File: src/rtl/readout_pkg.sv
// Shared types and helpers for the readout scheduler and its arbiter pieces.
package readout_pkg;

  localparam int NREQ_DEF = 4;
  localparam int AW_DEF   = 8;

  typedef enum logic [1:0] {
    ST_IDLE = 2'd0,
    ST_RUN  = 2'd1,
    ST_GAP  = 2'd2
  } state_t;

  function automatic logic [2:0] onehot_to_idx(input logic [7:0] oh);
    logic [2:0] idx;
    idx = '0;
    for (int i = 0; i < 8; i++) begin
      if (oh[i]) idx = idx | 3'(i);
    end
    return idx;
  endfunction

endpackage

File: src/rtl/rr_pick.sv
// Combinational round-robin picker: first set request at or after ptr, wrapping.
module rr_pick #(
  parameter int NREQ = 4
) (
  input  logic [NREQ-1:0] req,
  input  logic [2:0]      ptr,
  output logic            valid,
  output logic [2:0]      idx
);

  logic [NREQ-1:0] rot;
  logic [3:0]      sum;

  always_comb begin
    rot   = NREQ'({req, req} >> ptr);
    valid = |rot;
    sum   = '0;
    // Walk downward so the lowest rotated position wins.
    for (int k = NREQ - 1; k >= 0; k--) begin
      if (rot[k]) sum = 4'(k) + {1'b0, ptr};
    end
    if (sum >= 4'(NREQ)) sum = sum - 4'(NREQ);
    idx = sum[2:0];
  end

endmodule

File: src/rtl/readout_sched.sv
// Round-robin burst address sequencer shared by NREQ requesters.
// Optional abort port pair enabled by defining READOUT_ABORT_EN.
//
//   state   | meaning
//   IDLE    | arbitrate; sample req/base/len, launch burst next cycle
//   RUN     | one address per cycle until count reaches zero (or abort)
//   GAP     | GAP forced idle cycles before next arbitration
module readout_sched
  import readout_pkg::*;
#(
  parameter int NREQ = NREQ_DEF,
  parameter int AW   = AW_DEF,
  parameter int GAP  = 2
) (
  input  logic              clk,
  input  logic              rst_n,
  input  logic [NREQ-1:0]   req,
  input  logic [NREQ*AW-1:0] base,
  input  logic [NREQ*AW-1:0] len,
  output logic [NREQ-1:0]   grant,
  output logic [AW-1:0]     addr,
  output logic              addr_valid,
  output logic              last,
  output logic              busy,
`ifdef READOUT_ABORT_EN
  input  logic              abort,
  output logic              aborted,
`endif
  output logic [2:0]        owner
);

  localparam int GW = (GAP > 1) ? $clog2(GAP) : 1;

  state_t          state_q, state_d;
  logic [NREQ-1:0] grant_q, grant_d;
  logic [2:0]      owner_q, owner_d;
  logic [2:0]      ptr_q, ptr_d;
  logic [AW-1:0]   addr_q, addr_d;
  logic [AW-1:0]   cnt_q, cnt_d;
  logic            valid_q, valid_d;
  logic            last_q, last_d;
  logic [GW-1:0]   gap_q, gap_d;
  logic            aborted_q, aborted_d;

  logic            pick_valid;
  logic [2:0]      pick_idx;
  logic [7:0]      pick_oh;
  logic [AW-1:0]   sel_base, sel_len;
  logic            end_burst;

  rr_pick #(.NREQ(NREQ)) u_pick (
    .req   (req),
    .ptr   (ptr_q),
    .valid (pick_valid),
    .idx   (pick_idx)
  );

  always_comb begin
    sel_base = '0;
    sel_len  = '0;
    for (int i = 0; i < NREQ; i++) begin
      if (pick_idx == 3'(i)) begin
        sel_base = base[i*AW +: AW];
        sel_len  = len[i*AW +: AW];
      end
    end
    pick_oh = 8'(1) << pick_idx;
  end

  always_comb begin
    state_d   = state_q;
    grant_d   = grant_q;
    owner_d   = owner_q;
    ptr_d     = ptr_q;
    addr_d    = addr_q;
    cnt_d     = cnt_q;
    valid_d   = valid_q;
    last_d    = last_q;
    gap_d     = gap_q;
    aborted_d = 1'b0;
    end_burst = 1'b0;
    case (state_q)
      ST_IDLE: begin
        if (pick_valid) begin
          grant_d = pick_oh[NREQ-1:0];
          owner_d = onehot_to_idx(pick_oh);
          addr_d  = sel_base;
          cnt_d   = sel_len;
          valid_d = 1'b1;
          last_d  = (sel_len == '0);
          state_d = ST_RUN;
        end
      end
      ST_RUN: begin
        if (cnt_q == '0) begin
          end_burst = 1'b1;
`ifdef READOUT_ABORT_EN
        end else if (abort) begin
          end_burst = 1'b1;
          aborted_d = 1'b1;
`endif
        end else begin
          addr_d = addr_q + 1'b1;
          cnt_d  = cnt_q - 1'b1;
          last_d = (cnt_q == AW'(1));
        end
        if (end_burst) begin
          grant_d = '0;
          valid_d = 1'b0;
          last_d  = 1'b0;
          ptr_d   = (owner_q == 3'(NREQ - 1)) ? 3'd0 : owner_q + 3'd1;
          gap_d   = GW'(GAP - 1);
          state_d = (GAP > 0) ? ST_GAP : ST_IDLE;
        end
      end
      ST_GAP: begin
        if (gap_q == '0) state_d = ST_IDLE;
        else             gap_d   = gap_q - 1'b1;
      end
      default: state_d = ST_IDLE;
    endcase
  end

  always_ff @(posedge clk or negedge rst_n) begin
    if (!rst_n) begin
      state_q   <= ST_IDLE;
      grant_q   <= '0;
      owner_q   <= '0;
      ptr_q     <= '0;
      addr_q    <= '0;
      cnt_q     <= '0;
      valid_q   <= 1'b0;
      last_q    <= 1'b0;
      gap_q     <= '0;
      aborted_q <= 1'b0;
    end else begin
      state_q   <= state_d;
      grant_q   <= grant_d;
      owner_q   <= owner_d;
      ptr_q     <= ptr_d;
      addr_q    <= addr_d;
      cnt_q     <= cnt_d;
      valid_q   <= valid_d;
      last_q    <= last_d;
      gap_q     <= gap_d;
      aborted_q <= aborted_d;
    end
  end

  assign grant      = grant_q;
  assign owner      = owner_q;
  assign addr       = addr_q;
  assign addr_valid = valid_q;
  assign last       = last_q;
  assign busy       = (state_q != ST_IDLE);

`ifdef READOUT_ABORT_EN
  assign aborted = aborted_q;
`else
  logic unused_aborted;
  assign unused_aborted = aborted_q;
`endif

endmodule

File: config.mk
export PLATFORM = ihp-sg13g2
export DESIGN_NAME = readout_sched
export DESIGN_NICKNAME = d
export VERILOG_FILES = /design/src/rtl/readout_pkg.sv /design/src/rtl/rr_pick.sv /design/src/rtl/readout_sched.sv
export SDC_FILE = /design/constraint.sdc
export NUM_CORES = 1
export LEC_CHECK = 0
export BUFFER_PORTS_ARGS = -buffer_cell sg13g2_buf_2
export CORE_AREA = 30 30 116 119
export CTS_CLUSTER_DIAMETER = 150
export DETAILED_ROUTE_END_ITERATION = 8
export DIE_AREA = 0 0 146 149
export HOLD_SLACK_MARGIN = 0.12
export PLACE_DENSITY_LB_ADDON = 0.1
export SYNTH_ARGS = -nofsm -noshare
export SYNTH_HDL_FRONTEND = slang
export SYNTH_SLANG_ARGS = --single-unit
File: constraint.sdc
create_clock -name clk -period 2.1 [get_ports clk]
set_clock_uncertainty 0.15 [all_clocks]
set_input_delay 0.525 -clock clk [delete_from_list [all_inputs] [get_ports clk]]
set_output_delay 0.525 -clock clk [all_outputs]
set_load 0.01 [all_outputs]
==> results of run 1 <==
-- power groups by stage --
stage	Sequential [uW]	Combinational [uW]	Clock (uW)
2_1_floorplan	1230	745	0
3_3_place_gp	1240	1090	0
3_5_place_dp	1240	1110	0
4_1_cts	1230	1110	295
5_1_grt	1260	1210	324
6_report	1230	1100	289
-- flip-flops by register name (all words and copies together), names as in the netlist --
register,count
grant,4
state_q,2
cnt_q,8
addr,8
addr_valid,1
ptr_q,2
gap_q,1
owner,2
last,1
-- cell usage in the layout (no fill, tap or decap) --
cell	n
a21o_1	2
a21oi_1	16
a221oi_1	4
a22oi_1	6
and2_1	4
and4_1	1
buf_1	21
buf_2	87
buf_4	11
buf_8	1
dfrbpq_1	29
inv_1	18
inv_2	1
mux2_1	3
mux4_1	15
nand2_1	17
nand2_2	1
nand2b_1	3
nand3_1	12
nand3b_1	1
nand4_1	4
nor2_1	11
nor2_2	2
nor2b_1	2
nor2b_2	1
nor3_1	4
nor3_2	1
nor4_1	3
nor4_2	2
o21ai_1	32
or2_1	2
or3_1	1
or4_1	1
tielo	1
xnor2_1	1
-- worst register-to-register path: stages, from the launching register on --
cell and delay (ns):
dfrbpq_1 0.22, mux2_1 0.16, nor2b_2 0.05, nor3_1 0.11
buf_4 0.17, buf_2 0.19, mux4_1 0.26, o21ai_1 0.10
a22oi_1 0.08
-- per-stage QoR --
stage	cell area, um^2	hold WS [ns]	worst slack [ns]	cells	util (%)
final	4570	0.143	0.371	321	61.5
after global routing	4570	0.170	0.305	321	61.5
after CTS	4570	0.144	0.381	321	61.5
after detailed placement	4420	0.133	0.148	309	59.5
after global placement	4420	0.127	0.178	309	59.5
after floorplan	3560	0.124	0.375	210	-
-- area by class of cell --
cell class              instances  area (um^2)
clock buffers                   9          131
clock inverters                 3         16.3
fillers                       406         2860
inverters                      16         88.9
multi-input cells             152         1910
flip-flops and latches         29         1420
tie cells                       1         7.26
repair buffers                111          994
-- path summary, 6_finish.rpt --
check | endpoint | depth (start not counted)
max | addr[5] | 9
min | grant[0] | 2
max reg2reg | addr[5] | 8
min reg2reg | grant[0] | 2
max in group asynchronous | last | 2
min in group asynchronous | addr[6] | 1
-- cell usage after synthesis, drive strengths merged, types with 2 or more instances --
master and n:
nor2 13, nand2b 3, nand4 4, a21oi 16, nand3 12, nor4 5, a21o 2, inv 16
and2 4, a22oi 6, nor2b 3, mux2 3, a221oi 4, or2 2, nor3 5, mux4 15
o21ai 32, dfrbpq 29, buf 12, nand2 18
-- cells by family (layout without fill, tap and decap cells) --
kind of cell / count (synthesis) / in the layout / share of synthesized area (%)
AND/OR/NAND/NOR: 73 / 73 / 19.2
flip-flops: 29 / 29 / 39.9
XOR/XNOR: 1 / 1 / 0.408
other: 1 / 1 / 0.204
multiplexers: 18 / 18 / 17.6
AO/OA/AOI/OAI: 60 / 60 / 16.4
buffers and inverters: 28 / 139 / 6.27
-- metal layers --
metal	track usage (%)	wire length (um)	vias to the layer above
Metal4	0.232	235	2
Metal1	-	-	1032
Metal3	10.6	4690	42
Metal5	0.0647	28	-
Metal2	14.0	4960	901
==> impl_metrics.csv, run 1 <==
group,metric,value,unit
outcome,status,"finished, final reports clean",
detailed_routing,drtIter0Drc,79,
synthesis,synth_area,3560,um^2
global_routing,grt_pass1_vias,2050,
timing,hold_viol,0,
power_and_ir_drop,combPwrFrac,42.1,%
synthesis,syn_nets,280,
placed_design,gp_congestion,0.572,
detailed_routing,viasPerCell,6.16,
global_routing,antenna_found_initial,0,
timing,max_slew_margin,88.2,%
worst_setup_path,path_class,"input port to flip-flop",
worst_setup_path,cp-startpoint,"req[0]",
detailed_routing,vias,1977,
power_and_ir_drop,p_int,1790,uW
detailed_routing,drc,0,
worst_setup_path,cp-end-kind,"flip-flop",
detailed_routing,postRouteAntennaNets,0,
worst_setup_path,worstPathCellList,"buf_2 > nand2_1 > a21oi_1 > nor3_1 > buf_4 > buf_2 > mux4_1 > o21ai_1 > a22oi_1",
placed_design,place_hpwl,8430,um
job,drv_cap,0,
die,taps,0,
power_and_ir_drop,pwr-share-seq,46.9,%
synthesis,synth_area_leaders,"dfrbpq_1, mux4_1, o21ai_1, a21oi_1, nand2_1",
clock_tree,clock_path_buffers,2,
die,die_x,146,um
synthesis,ys.flop_type,"dfrbpq_1",
worst_setup_path,crit_fanout,7,
detailed_routing,wl_per_cell,30.9,um
global_routing,grt_overflow,0,
die,coreArea,7430,um^2
worst_setup_path,r2r_start,"ptr_q[1]",
synthesis,synthCells,210,
worst_setup_path,slowest_stage,"mux4_1",
clock_tree,cts_made_buffers,9,
clock_tree,worstSkewPairLatency,0.22,ns
final_layout,drive_gt1_share,33.3,%
worst_setup_path,worst-endpoint-required,2.05,ns
power_and_ir_drop,power,2620,uW
worst_setup_path,crit_family,"buffers and inverters",
synthesis,yosysWarnings,1,
clock_tree,cts_tree,"built",
power_and_ir_drop,power.density,574,nW/um^2
synthesis,ys_seq_elements,29,
clock_tree,h-tree-depth,3,
global_routing,grt.total_usage,6.11,%
synthesis,avgSynthCellArea,17.0,um^2
power_and_ir_drop,swShare,31.7,%
power_and_ir_drop,clockPowerShare,11.0,%
detailed_routing,dr.pass1.iters,4,
final_layout,area_growth,28.3,%
die,die_h,149,um
final_layout,layout.nets,390,
worst_setup_path,cp-start-kind,"input port",
die,design.die.area,21800,um^2
timing,maxSlewViolCount,0,
timing,period_needed,1.73,ns
synthesis,synth_top_area_cell,"dfrbpq_1",
power_and_ir_drop,switchingPower,832,uW
hold_path,hold_class,"flip-flop to flip-flop",
timing,max_freq,0.578,GHz
hold_path,min_from,"grant[0]",
die,pin_count,88,
clock_tree,post-cts-setup-buffers,0,
die,initial_core_util,47.9,%
placed_design,port_buffers,86,
timing,finalSetupViolations,0,
final_layout,diodes,0,
global_routing,grt_pass1_wl,14100,um
timing,setup_tns,0,ns
worst_setup_path,cp_common_cell,"buf_2",
worst_setup_path,cp.arrival,1.68,ns
timing,fin_crit_sh,82.4,%
power_and_ir_drop,p_leak,0.204,uW
synthesis,synth_top_area_share,39.9,%
clock_tree,cts_sinks,29,
detailed_routing,routed_wl,9910,um
clock_tree,clkTransAtPathRegs,0.04,ns
power_and_ir_drop,vdd_drop_max,11.0,mV
worst_setup_path,r2r_slack,0.49,ns
worst_setup_path,path_buf_inv,3,
global_routing,grt_max_degree,9,
timing,tightest_slew,0.295,ns
clock_tree,ctsResizeCount,0,
clock_tree,clockRootBuffer,"buf_4",
die,rows,23,
synthesis,yosysSeqAreaShare,39.9,%
timing,rsz0062_at_grt,"false",
clock_tree,cts_hold_buf,0,
timing,drv_fanout,0,
synthesis,ys_types,35,
worst_setup_path,slowest_delay,0.26,ns
No activity file was read; power rests on OpenSTA's default activity.
==> run 2: changes to the inputs <==
==> constraint.sdc (replaced) <==
create_clock -name clk -period 1.7 [get_ports clk]
set_clock_uncertainty 0.15 [all_clocks]
set_input_delay 0.425 -clock clk [delete_from_list [all_inputs] [get_ports clk]]
set_output_delay 0.425 -clock clk [all_outputs]
set_load 0.01 [all_outputs]
==> run 2 against run 1 <==
Against the previous run:
- via count up 2.1%
- worst setup slack worse by 0.26 ns
- final cell count up 7.2%
- largest cell class unchanged
- largest power group unchanged
==> impl_metrics.csv, run 2 (synthesis results as in run 1) <==
group,metric,value,unit
worst_setup_path,cp-end-kind,"flip-flop",
final_layout,diodes,0,
worst_setup_path,cp-startpoint,"req[1]",
timing,fin_crit_sh,93.3,%
clock_tree,clkTransAtPathRegs,0.04,ns
die,initial_core_util,47.9,%
clock_tree,worstSkewPairLatency,0.23,ns
global_routing,grt_overflow,0,
worst_setup_path,slowest_stage,"mux4_1",
timing,rsz0062_at_grt,"false",
outcome,status,"finished, final reports clean",
final_layout,final-seq-area,1420,um^2
power_and_ir_drop,power.density,699,nW/um^2
detailed_routing,viasPerCell,5.87,
timing,finalSetupViolations,0,
power_and_ir_drop,clockPowerShare,11.1,%
detailed_routing,drc,0,
timing,max_freq,0.630,GHz
die,coreArea,7430,um^2
die,pin_count,88,
detailed_routing,drtIter0Drc,172,
clock_tree,ctsResizeCount,0,
placed_design,port_buffers,86,
final_layout,multi_input_area,1910,um^2
die,die_h,149,um
worst_setup_path,r2r_start,"ptr_q[1]",
final_layout,fill_cells,389,
final_layout,layout_common_cells,"buf_2, buf_1, o21ai_1",
hold_path,hold_class,"flip-flop to flip-flop",
global_routing,grt_pass1_vias,2108,
global_routing,grt_max_degree,9,
power_and_ir_drop,p_leak,0.197,uW
placed_design,place_hpwl,8760,um
worst_setup_path,cp.arrival,1.54,ns
clock_tree,cts_made_buffers,9,
die,rows,23,
detailed_routing,dr_wl_metal3,4640,um
clock_tree,clock_path_buffers,2,
worst_setup_path,cp-start-kind,"input port",
timing,maxSlewViolCount,0,
detailed_routing,drt-metal2-wl,5450,um
detailed_routing,wl_per_cell,29.8,um
final_layout,mostFrequentLayoutCell,"buf_2",
worst_setup_path,path_class,"input port to flip-flop",
job,drv_cap,0,
clock_tree,cts_tree,"built",
detailed_routing,dr.pass1.iters,4,
timing,whs,0.143,ns
die,die_x,146,um
timing,hold_viol,0,
timing,tightest_slew,0.333,ns
global_routing,antenna_found_initial,0,
detailed_routing,vias,2019,
final_layout,utilization,64.1,%
clock_tree,cts_sinks,29,
power_and_ir_drop,pwr-share-seq,45.6,%
timing,drv_fanout,0,
worst_setup_path,worstPathCellList,"buf_2 > mux2_1 > nor2b_2 > nor3_1 > buf_4 > buf_1 > mux4_1 > nor2_1 > nand4_1 > nand3_1",
timing,max_slew_margin,86.7,%
clock_tree,cts_hold_buf,0,
final_layout,layout.nets,413,
global_routing,grt_pass1_wl,15000,um
power_and_ir_drop,swShare,31.7,%
power_and_ir_drop,vdd_drop_max,7.81,mV
final_layout,area_growth,33.7,%
clock_tree,post-cts-setup-buffers,0,
clock_tree,clockRootBuffer,"buf_4",
power_and_ir_drop,switchingPower,1060,uW
power_and_ir_drop,p_int,2270,uW
detailed_routing,wl_metal4,164,um
detailed_routing,postRouteAntennaNets,0,
detailed_routing,routed_wl,10300,um
worst_setup_path,path_buf_inv,3,
placed_design,gp_congestion,0.571,
clock_tree,h-tree-depth,3,
timing,period_needed,1.59,ns
worst_setup_path,crit_fanout,6,
worst_setup_path,crit_family,"simple AND/OR/NAND/NOR gates",
die,design.die.area,21800,um^2
die,taps,0,
power_and_ir_drop,combPwrFrac,43.2,%
global_routing,grt.total_usage,6.42,%
hold_path,min_from,"grant[0]",
worst_setup_path,worst-endpoint-required,1.65,ns
worst_setup_path,slowest_delay,0.25,ns
final_layout,drive_gt1_share,32.3,%
run 2: cell types whose count changed in the layout (fill, tap and decap cells not counted):
cell | before | now
buf_1 | 21 | 40
buf_4 | 11 | 12
buf_8 | 1 | 2
buf_2 | 87 | 89
run 2: cell type report:
type / instances / share of cell area [%]
Sequential cell: 29 / 29.8
Clock inverter: 3 / 0.343
Timing Repair Buffer: 134 / 25.0
Multi-Input combinational cell: 152 / 40.1
Tie cell: 1 / 0.152
Inverter: 16 / 1.87
Clock buffer: 9 / 2.74
run 2: stage by stage:
step	total power [uW]	TNS [ns]	instance area [um^2]	worst slack [ns]	instances
2_1_floorplan	2440	0	3560	0.0749	210
3_3_place_gp	2930	-0.419	4610	-0.0728	332
3_5_place_dp	2970	-0.827	4610	-0.120	332
4_1_cts	3340	0	4760	0.112	344
5_1_grt	3550	0	4760	0.0280	344
6_report	3330	0	4760	0.114	344
run 2: worst register-to-register path, delay by kind of cell (launching register included):
family	cells	stage delay (ns)
and+or+nand+nor	5	0.40
muxes	2	0.41
DFF	1	0.21
buffers and inverters	2	0.28
run 2: final timing paths:
check | endpoint | slack [ns] | cells after the start
min in group asynchronous | addr[6] | 0.30 | 1
min reg2reg | grant[0] | 0.14 | 2
max reg2reg | last | 0.12 | 9
max in group asynchronous | cnt_q[4] | 0.77 | 2
min | grant[0] | 0.14 | 2
max | last | 0.11 | 10
run 2: layer usage:
metal   vias to the layer above  part of all wire, %  track usage (%)
Metal5                        -                    0                0
Metal4                        0                  1.6                0
Metal1                     1078                    -                -
Metal3                       27                   45             10.2
Metal2                      914                   53             16.1
run 2: power by group through the flow:
stage | registers (uW) | clock network, uW | logic (uW)
final | 1520 | 371 | 1440
after floorplan | 1520 | 0 | 920
after global placement | 1530 | 0 | 1410
after CTS | 1520 | 380 | 1440
after detailed placement | 1530 | 0 | 1440
after global routing | 1550 | 409 | 1590
==> run 3: changes to the inputs <==
--- a/config.mk
+++ b/config.mk
@@ -6,10 +6,10 @@
 export NUM_CORES = 1
 export LEC_CHECK = 0
 export BUFFER_PORTS_ARGS = -buffer_cell sg13g2_buf_2
-export CORE_AREA = 30 30 116 119
+export CORE_AREA = 18 18 104 107
 export CTS_CLUSTER_DIAMETER = 150
 export DETAILED_ROUTE_END_ITERATION = 8
-export DIE_AREA = 0 0 146 149
+export DIE_AREA = 0 0 122 125
 export HOLD_SLACK_MARGIN = 0.12
 export PLACE_DENSITY_LB_ADDON = 0.1
 export SYNTH_ARGS = -nofsm -noshare
==> run 3 against run 2 <==
Against the previous run:
- total power is essentially flat
- fmax rose by 1.9%
- non-clock buffer count down 1
==> impl_metrics.csv, run 3 (synthesis results as in run 1) <==
group,metric,value,unit
outcome,status,"finished, final reports clean",
detailed_routing,postRouteAntennaNets,0,
worst_setup_path,crit_fanout,8,
timing,hold_viol,0,
final_layout,layout_common_cells,"buf_2, buf_1, o21ai_1",
final_layout,multi_input_area,1920,um^2
die,initial_core_util,47.9,%
power_and_ir_drop,vdd_drop_max,5.20,mV
power_and_ir_drop,clockPowerShare,11.2,%
final_layout,area_growth,34.0,%
worst_setup_path,worst-endpoint-required,1.64,ns
worst_setup_path,cp-end-kind,"flip-flop",
clock_tree,clkTransAtPathRegs,0.04,ns
detailed_routing,viasPerCell,5.93,
clock_tree,clockRootBuffer,"buf_4",
clock_tree,cts_made_buffers,9,
timing,setup_ws,0.144,ns
clock_tree,post-cts-setup-buffers,0,
placed_design,dpl_cell_area,4610,um^2
global_routing,antenna_found_initial,0,
worst_setup_path,cp-start-kind,"flip-flop",
timing,finalSetupViolations,0,
global_routing,grt_overflow,0,
final_layout,mostFrequentLayoutCell,"buf_2",
global_routing,grt_pass1_vias,2147,
final_layout,design_area,4770,um^2
worst_setup_path,cp.arrival,1.50,ns
clock_tree,h-tree-depth,3,
final_layout,fill_cells,395,
die,rows,23,
die,die_x,122,um
timing,rsz0062_at_grt,"false",
power_and_ir_drop,p_leak,0.197,uW
placed_design,port_buffers,86,
power_and_ir_drop,power.density,698,nW/um^2
die,pin_count,88,
timing,max_freq,0.643,GHz
power_and_ir_drop,power,3330,uW
worst_setup_path,path_class,"flip-flop to flip-flop",
power_and_ir_drop,pwr-share-seq,45.7,%
timing,setup_tns,0,ns
detailed_routing,wl_metal4,205,um
placed_design,place_hpwl,7530,um
timing,tightest_slew,0.331,ns
final_layout,layout.nets,412,
final_layout,final-seq-area,1420,um^2
detailed_routing,wl_per_cell,26.4,um
clock_tree,worstSkewPairLatency,0.22,ns
clock_tree,clock_path_buffers,2,
die,taps,0,
clock_tree,cts_sinks,29,
die,die_h,125,um
global_routing,grt_pass1_wl,13900,um
power_and_ir_drop,p_int,2280,uW
clock_tree,cts_tree,"built",
hold_path,hold_class,"flip-flop to flip-flop",
global_routing,grt.total_usage,8.39,%
detailed_routing,drtIter0Drc,120,
power_and_ir_drop,swShare,31.6,%
detailed_routing,drt-metal2-wl,4790,um
detailed_routing,dr.pass1.iters,4,
timing,maxSlewViolCount,0,
final_layout,drive_gt1_share,34.1,%
timing,drv_fanout,0,
power_and_ir_drop,combPwrFrac,43.1,%
global_routing,grt_max_degree,9,
detailed_routing,vias,2033,
die,design.die.area,15300,um^2
detailed_routing,routed_wl,9060,um
timing,whs,0.150,ns
timing,max_slew_margin,86.8,%
power_and_ir_drop,switchingPower,1050,uW
timing,fin_crit_sh,91.5,%
placed_design,pre_cts_ws,-0.128,ns
detailed_routing,dr_wl_metal3,4070,um
placed_design,gp_congestion,0.566,
detailed_routing,drc,0,
final_layout,diodes,0,
job,drv_cap,0,
timing,period_needed,1.56,ns
die,coreArea,7430,um^2
worst_setup_path,r2r_slack,0.14,ns
[run 3: layer usage]
layer   vias to the layer above  share of wire (%)  GRT usage [%]
Metal5                        -                  0              0
Metal3                       36                 45           13.3
Metal1                     1072                  -              -
Metal2                      925                 53           21.0
Metal4                        0                2.3              0
[run 3: power by group through the flow]
stage	clock [uW]	combinational (uW)	sequential, uW
after floorplan	0	920	1520
after global placement	0	1400	1530
after detailed placement	0	1420	1530
after CTS	381	1430	1520
after global routing	420	1580	1550
final	374	1430	1520
[run 3: worst paths after layout]
check                          from       end  cells past startpoint
max reg2reg                cnt_q[3]  cnt_q[5]                      9
min                        grant[0]  grant[0]                      2
max in group asynchronous     rst_n  cnt_q[2]                      2
min reg2reg                grant[0]  grant[0]                      2
max                        cnt_q[3]  cnt_q[5]                      9
min in group asynchronous     rst_n   addr[3]                      1
[run 3: repair_timing]
action	4_1_cts	5_1_grt
hold buffers	0	0
gates resized for setup	0	3
hold endpoints to repair	0	0
setup endpoints to repair	0	1
[run 3: area by class of cell]
class	instances	area share (%)
inverter	16	1.86
timing repair buffer	133	24.9
multi-input combinational	152	40.2
tie	1	0.152
sequential	29	29.8
clock inverter	3	0.342
clock buffer	9	2.74
[run 3: per-stage QoR]
step                util [%]  instances
detailed placement      62.1        331
global placement        62.1        331
finish                  64.2        343
global route            64.2        343
CTS                     64.1        343
floorplan                  -        210
[run 3: worst max-delay path: stages, from the launching register on]
cell      delay, ns
dfrbpq_1       0.22
nor4_2         0.25
nand2_2        0.12
nor3_2         0.10
nor2_1         0.08
nor2_2         0.13
inv_2          0.11
buf_2          0.15
o21ai_1        0.06
a22oi_1        0.07
